File: src/rtl/decoder_hold_if.sv
// Request/response bundle for decoder_hold: code + handshake in, decoded lines and status out.
interface decoder_hold_if;
   logic [2:0] d;
   logic       d_vld;
   logic       in_valid;
   logic       in_ready;
   logic [7:0] o;
   logic       busy;
   logic       done;
   logic       nodrv;
   logic [7:0] cnt;

   modport master (
      output d, d_vld, in_valid,
      input  in_ready, o, busy, done, nodrv, cnt
   );

   modport slave (
      input  d, d_vld, in_valid,
      output in_ready, o, busy, done, nodrv, cnt
   );
endinterface

File: src/rtl/decoder_hold.sv
// 3-to-8 decoder whose accepted line is held for HOLD cycles, followed by GAP idle cycles.
module decoder_hold #(
   parameter int unsigned HOLD = 4,
   parameter int unsigned GAP  = 1
) (
   input  logic          clk,
   input  logic          rst_n,
   decoder_hold_if.slave bus
);

   typedef enum logic [1:0] {
      S_IDLE = 2'd0,
      S_HOLD = 2'd1,
      S_GAP  = 2'd2
   } state_t;

   localparam logic [7:0] HOLD_LD = 8'(HOLD - 1);
   localparam bit         HAS_GAP = (GAP != 0);
   localparam logic [3:0] GAP_LD  = HAS_GAP ? 4'(GAP - 1) : 4'd0;

   state_t     state_q, state_d;
   logic [7:0] hold_q, hold_d;
   logic [3:0] gap_q, gap_d;
   logic [7:0] o_q, o_d;
   logic [7:0] cnt_q, cnt_d;
   logic       nodrv_q, nodrv_d;
   logic [7:0] line_dec;

   // An unknown code falls to the default arm, so o never picks up X.
   always_comb begin
      line_dec = '0;
      case (bus.d)
         3'd0:    line_dec = 8'h01;
         3'd1:    line_dec = 8'h02;
         3'd2:    line_dec = 8'h04;
         3'd3:    line_dec = 8'h08;
         3'd4:    line_dec = 8'h10;
         3'd5:    line_dec = 8'h20;
         3'd6:    line_dec = 8'h40;
         3'd7:    line_dec = 8'h80;
         default: line_dec = '0;
      endcase
   end

   always_ff @(posedge clk or negedge rst_n) begin
      if (!rst_n) begin
         state_q <= S_IDLE;
         hold_q  <= '0;
         gap_q   <= '0;
         o_q     <= '0;
         cnt_q   <= '0;
         nodrv_q <= 1'b0;
      end else begin
         state_q <= state_d;
         hold_q  <= hold_d;
         gap_q   <= gap_d;
         o_q     <= o_d;
         cnt_q   <= cnt_d;
         nodrv_q <= nodrv_d;
      end
   end

   always_comb begin
      state_d = state_q;
      hold_d  = hold_q;
      gap_d   = gap_q;
      o_d     = o_q;
      cnt_d   = cnt_q;
      nodrv_d = 1'b0;
      case (state_q)
         S_IDLE: begin
            o_d = '0;
            if (bus.in_valid) begin
               if (bus.d_vld) begin
                  o_d     = line_dec;
                  hold_d  = HOLD_LD;
                  cnt_d   = cnt_q + 8'd1;
                  state_d = S_HOLD;
               end else begin
                  nodrv_d = 1'b1;
               end
            end
         end
         S_HOLD: begin
            if (hold_q == '0) begin
               o_d = '0;
               if (HAS_GAP) begin
                  gap_d   = GAP_LD;
                  state_d = S_GAP;
               end else begin
                  state_d = S_IDLE;
               end
            end else begin
               hold_d = hold_q - 8'd1;
            end
         end
         S_GAP: begin
            o_d = '0;
            if (gap_q == '0) begin
               state_d = S_IDLE;
            end else begin
               gap_d = gap_q - 4'd1;
            end
         end
         default: begin
            o_d     = '0;
            state_d = S_IDLE;
         end
      endcase
   end

   assign bus.in_ready = (state_q == S_IDLE);
   assign bus.busy     = (state_q != S_IDLE);
   assign bus.done     = (state_q == S_HOLD) && (hold_q == '0);
   assign bus.o        = o_q;
   assign bus.nodrv    = nodrv_q;
   assign bus.cnt      = cnt_q;

endmodule

File: src/flat_wrapper.sv
// flat-port wrapper written by rule: the top's interface ports become plain ports
module decoder_hold_flat 
#(
   parameter int unsigned HOLD = 4,
   parameter int unsigned GAP  = 1
)
  (clk, rst_n, bus_d, bus_d_vld, bus_in_valid, bus_in_ready, bus_o, bus_busy, bus_done, bus_nodrv, bus_cnt);
  decoder_hold_if bus_i ();
  input  logic clk;
  input  logic rst_n;
  input wire logic [$bits(bus_i.d)-1:0] bus_d;
  input wire logic [$bits(bus_i.d_vld)-1:0] bus_d_vld;
  input wire logic [$bits(bus_i.in_valid)-1:0] bus_in_valid;
  output wire logic [$bits(bus_i.in_ready)-1:0] bus_in_ready;
  output wire logic [$bits(bus_i.o)-1:0] bus_o;
  output wire logic [$bits(bus_i.busy)-1:0] bus_busy;
  output wire logic [$bits(bus_i.done)-1:0] bus_done;
  output wire logic [$bits(bus_i.nodrv)-1:0] bus_nodrv;
  output wire logic [$bits(bus_i.cnt)-1:0] bus_cnt;
  assign bus_i.d = bus_d;
  assign bus_i.d_vld = bus_d_vld;
  assign bus_i.in_valid = bus_in_valid;
  assign bus_in_ready = bus_i.in_ready;
  assign bus_o = bus_i.o;
  assign bus_busy = bus_i.busy;
  assign bus_done = bus_i.done;
  assign bus_nodrv = bus_i.nodrv;
  assign bus_cnt = bus_i.cnt;
  decoder_hold #(.HOLD(HOLD), .GAP(GAP)) u_core (.clk(clk), .rst_n(rst_n), .bus(bus_i));
endmodule
File: config.mk
export PLATFORM = ihp-sg13g2
export DESIGN_NAME = decoder_hold_flat
export DESIGN_NICKNAME = d
export VERILOG_FILES = /design/src/rtl/decoder_hold_if.sv /design/src/rtl/decoder_hold.sv /design/src/flat_wrapper.sv
export SDC_FILE = /design/constraint.sdc
export NUM_CORES = 1
export LEC_CHECK = 0
export ABC_AREA = 0
export ABC_CLOCK_PERIOD_IN_PS = 1000
export BUFFER_PORTS_ARGS = -buffer_cell sg13g2_buf_1
export CORE_AREA = 18 18 93 96
export DETAILED_ROUTE_END_ITERATION = 16
export DIE_AREA = 0 0 111 114
export PLACE_DENSITY = 0.73
export RECOVER_POWER = 25
export SLEW_MARGIN = 20
export SYNTH_ARGS = -nofsm -noshare
export SYNTH_HDL_FRONTEND = slang
export SYNTH_SLANG_ARGS = --single-unit
File: constraint.sdc
create_clock -name clk -period 1 [get_ports clk]
set_clock_uncertainty 0.15 [all_clocks]
set_input_delay 0.2 -clock clk [delete_from_list [all_inputs] [get_ports clk]]
set_output_delay 0.2 -clock clk [all_outputs]
set_load 0.02 [all_outputs]
## After elaboration in Yosys (flattened, before gate mapping)

Memory sizes are Yosys's and may differ from the RTL's.
Index checks and enable logic that the tools add are counted.

| cells by class | value |
|---|---|
| eq/ne operators | 8 |
| reduce and logical (&&, ||, !) cells | 11 |
| add/subtract/negate cells | 3 |
| multiplexer cells | 19 |

Operators with widths:

| kind | count |
|---|---|
| $mux 8 | 6 |
| $pmux 8 s2 | 2 |
| $add 8x1->8 const B | 1 |
| $logic_not 8->1 | 1 |
| $mux 2 | 4 |
| $mux 4 | 2 |
| $ne 2x2->1 const B | 4 |
| $pmux 4 s2 | 1 |
| $reduce_and 4->1 | 2 |
| $sub 8x1->8 const B | 1 |
| $pmux 2 s3 | 1 |
| $reduce_and 3->1 | 2 |
| $reduce_bool 2->1 | 3 |
| $logic_not 4->1 | 1 |
| $ne 2x1->1 const B | 2 |
| $sub 4x1->4 const B | 1 |
| $mux 1 | 3 |
| $eq 2x1->1 const B | 1 |
| $eq 2x2->1 const B | 1 |
| $logic_not 2->1 | 1 |
| $logic_and 1x1->1 | 1 |

| word-level totals | value |
|---|---|
| logic and storage cells | 48 |
| bits in registers | 31 |
| ROM bits | 64 |
| memories kept | 1 |
| output and inout port bits | 20 |

Memory list:

| memory | depth | bits a word | rd ports | clocked after Yosys merged registers in | write ports | line | RTL |
|---|---|---|---|---|---|---|---|
| (name not given) | 8 | 8 | 1 | 0 | 0 | decoder_hold.sv:32 | `case (bus.d)` |

## Logic depth before layout (Yosys ltp)

An unclocked memory read counts as a cell.

| logic depth | value |
|---|---|
| depth in word-level cells | 4 |
| gate-level depth with buffers | 6 |

## Least setup slack after synthesis

Ideal clock, no wire load.

| timing path | value |
|---|---|
| kind | reg2reg |
| from | register u_core.cnt_q[0] (netlist: u_core.bus.cnt[0]) |
| to | register u_core.cnt_q[7] (netlist: u_core.bus.cnt[7]) |
| arrival | 807 ps |
| stages on the path, launching flop included | 5 |
| setup slack | -81 ps |
| period minus slack after synthesis | 1081 ps |
| required time | 726 ps |
| library setup time | 124 ps |
| path through | dfrbpq_1 -> nand4_1 -> nor3_2 -> nand4_1 -> xnor2_1 |

| between the ends | value |
|---|---|
| longest elaborated chain between the ends | 1 |

RTL lines:

| element | line | RTL |
|---|---|---|
| start, declared | decoder_hold.sv:25 | `logic [7:0] cnt_q, cnt_d;` |
| start signal, assigned | decoder_hold.sv:58 | `cnt_q <= cnt_d;` |
| $add 8x1->8 | decoder_hold.sv:77 | `cnt_d = cnt_q + 8'd1;` |

No other way between the ends.
A chain may end at the register's enable or synchronous reset.

## Final worst setup path

| timing path | value |
|---|---|
| from | register u_core.state_q[1] |
| to | output port bus_done |

| between the ends | value |
|---|---|
| longest elaborated chain between the ends | 2 |

RTL lines:

| element | line | RTL |
|---|---|---|
| start, declared | decoder_hold.sv:21 | `state_t state_q, state_d;` |
| start signal, assigned | decoder_hold.sv:54 | `state_q <= state_d;` |
| $eq 2x1->1 | decoder_hold.sv:114 | `assign bus.done = (state_q == S_HOLD) && (hold_q == '0);` |
| $logic_and 1x1->1 | decoder_hold.sv:114 |  |
| end, declared | flat_wrapper.sv:17 | `output wire logic [$bits(bus_i.done)-1:0] bus_done;` |

No other way between the ends.

==> results.yml <==
drt:
  drt_wl_total_um: 5066
  wl_per_cell_um: 21.38
  drc: 0
  vias_per_cell: 5.481
  drtIter0Drc: 51
  vias: 1299
  drtPass1Iterations: 4
  antenna_left: 0
power_and_ir_drop:
  p_seq_frac: 0.448
  power_leakage_uw: 0.1475
  netSwitchingFraction: 0.2608
  power_density_nw_per_um2: 1228
  p_int_uw: 3426
  p_switching_uw: 1209
  clkPwrFrac: 0.145
  power.share.combinational: 0.407
  finalPower_uw: 4635
  ir_drop_mv: 12.63
finish:
  fin_cells: 237
  layout_common_cells: "buf_1 (58), dfrbpq_1 (24), o21ai_1 (16), buf_8 (15), buf_2 (13)"
  seqCellArea_um2: 1531
  final_util: 0.6710
  area_growth_pct: 44.04
  n_fill_cell: 261
  antenna_cells: 0
  nNetsFinal: 241
  drive_gt1_frac: 0.2996
  final_common_cell: "buf_1"
  multi_input_area_um2: 1096
synthesis:
  avgSynthCellArea_um2: 18.58
  yosys_register_bits: 31
  synth_area_um2: 2620
  syn_inst: 141
  synthesis.nets: 148
  yosysWarnings: 1
  yosysSeqAreaShare: 0.5796
  synth_cell_types: 28
timing:
  fin_crit_sh: 1.205
  setup_ws_ps: -205.4
  final_hold_viol_count: 0
  slew_headroom: 0.9227
  min_period_ps: 1205
  drv_fanout: 0
  holdWs_ps: 18.39
  finalSetupViolCount: 30
  slew_violations: 0
  tightest_slew_ps: 193.9
  fmax_mhz: 829.6
  rsz0062_at_grt: "yes"
worst_setup_path:
  r2r_setup_slack_ps: -170
  critPathCaptureType: "output pin"
  critPathMaxFanout: 3
  cp.required_ps: 650
  worstSetupStartpoint: "u_core.state_q[1]"
  arrival_ps: 860
  r2r_start: "u_core.hold_q[1]"
  crit_type: "reg -> out"
  critPathLaunchType: "flip-flop"
clock_network:
  cts_made_buffers: 9
  cts_max_path_buffers: 2
  cts_sinks: 31
  cts_tree: "built"
  clk_pin_slew_ps: 40
  root_buffer: "buf_4"
  clk_latency_ps: 220
  h-tree-depth: 3
min_path:
  min_from: "bus_d_vld"
  worstHoldPathType: "in -> reg"
status:
  violations: "setup timing"
  status: "finished with violations"
grt:
  antenna_found_initial: 0
  overflow: 0
  grt_util_all_layers: 0.05926
  grt_pass1_wl_um: 8150
  grt_pass1_vias: 1326
  grt_max_degree: 9
floorplan:
  top_level_ports: 27
  die_area_um2: 12650
  die_h_um: 114
  die_w_um: 111
  nWellTaps: 0
  core-area_um2: 5625
  start_util: 0.4658
  rows: 20
placement:
  dp_slack_ps: -184.3
  gp_congestion: 0.4579
  dp_hpwl_um: 3657
  portBuffers: 26
  dpl.cell_count: 206
flow_run:
  maxCapViolations: 0
==> final timing paths <==
path | to | cells past startpoint
worst max-delay path | bus_done | 5
worst min-delay path | u_core.bus.nodrv | 3
worst max register to register | u_core.hold_q[0] | 7
worst min register to register | u_core.gap_q[3] | 2
max in group asynchronous | u_core.bus.o[5] | 2
min in group asynchronous | u_core.hold_q[6] | 1
==> worst max-delay path, cell delays in order (launching register included) <==
cell and delay, ps:
dfrbpq_2 180, buf_2 80, nor2b_2 60, nand4_1 160, inv_2 70, buf_8 80
==> per-layer routing <==
layer / global-route usage / up-vias / wire [um]
Metal1: - / 709 / -
Metal2: 0.1662 / 569 / 3115
Metal3: 0.08331 / 21 / 1863
Metal4: 0 / 0 / 87
Metal5: 0 / - / 0
==> area by class of cell <==
| type | instances | share of cell area |
|---|---|---|
| timing repair buffer | 85 | 0.2409 |
| sequential | 31 | 0.4058 |
| multi-input combinational | 95 | 0.2904 |
| inverter | 12 | 0.01923 |
| clock buffer | 13 | 0.04231 |
| clock inverter | 1 | 0.001442 |
==> power by group through the flow <==
stage                     Combinational [uW]  Sequential [uW]  Clock (uW)
after CTS                               1540             2070         688
after detailed placement                1150             2090           0
after floorplan                          664             2230           0
after global routing                    2030             2090         740
final                                   1890             2080         673
after global placement                  1120             2080           0
==> repair_timing <==
item,in CTS,in global routing
setup buffers,15,5
hold buffers,1,0
gates resized for setup,25,23
endpoints found under the setup margin,29,37
hold endpoints to repair,1,0
cloned,0,0
pin swaps,22,7
==> synth_stat cells <==
cell type	instances	share of area
a21o_1	7	0.034
a21oi_1	2	0.0069
and2_1	2	0.0069
and4_1	1	0.0055
buf_2	1	0.0035
buf_4	1	0.0055
buf_8	1	0.0090
dfrbpq_1	31	0.58
inv_1	12	0.025
mux2_1	2	0.014
nand2_1	8	0.022
nand2b_1	7	0.024
nand3_1	8	0.028
nand3b_1	1	0.0048
nand4_1	7	0.029
nor2_1	6	0.017
nor2_2	1	0.0042
nor2b_1	1	0.0035
nor2b_2	1	0.0048
nor3_1	4	0.014
nor3_2	3	0.019
nor4_1	5	0.021
o21ai_1	16	0.055
or2_1	3	0.010
or2_2	1	0.0042
or4_1	1	0.0055
xnor2_1	7	0.039
xor2_1	1	0.0055
==> flip-flops by register name, indices dropped and copies added, names as in the netlist <==
register and count:
u_core.bus.cnt 8, u_core.bus.o 8, u_core.hold_q 8, u_core.gap_q 4, u_core.state_q 2, u_core.bus.nodrv 1
==> cell families after synthesis <==
group | synth area share
AO/OA/AOI/OAI | 0.09626
XOR/XNOR | 0.04432
buffers and inverters | 0.04294
flip-flops | 0.5796
multiplexers | 0.01385
AND/OR/NAND/NOR | 0.2230
==> per-stage QoR <==
| stage | area, um2 | setup TNS (ps) |
|---|---|---|
| after floorplan | 2703 | -141.1 |
| final | 3774 | -3903 |
| after detailed placement | 3204 | -2321 |
| after global routing | 3774 | -5521 |
| after CTS | 3638 | -2072 |
| after global placement | 3204 | -1576 |
Power figures use the tool's default switching activity.
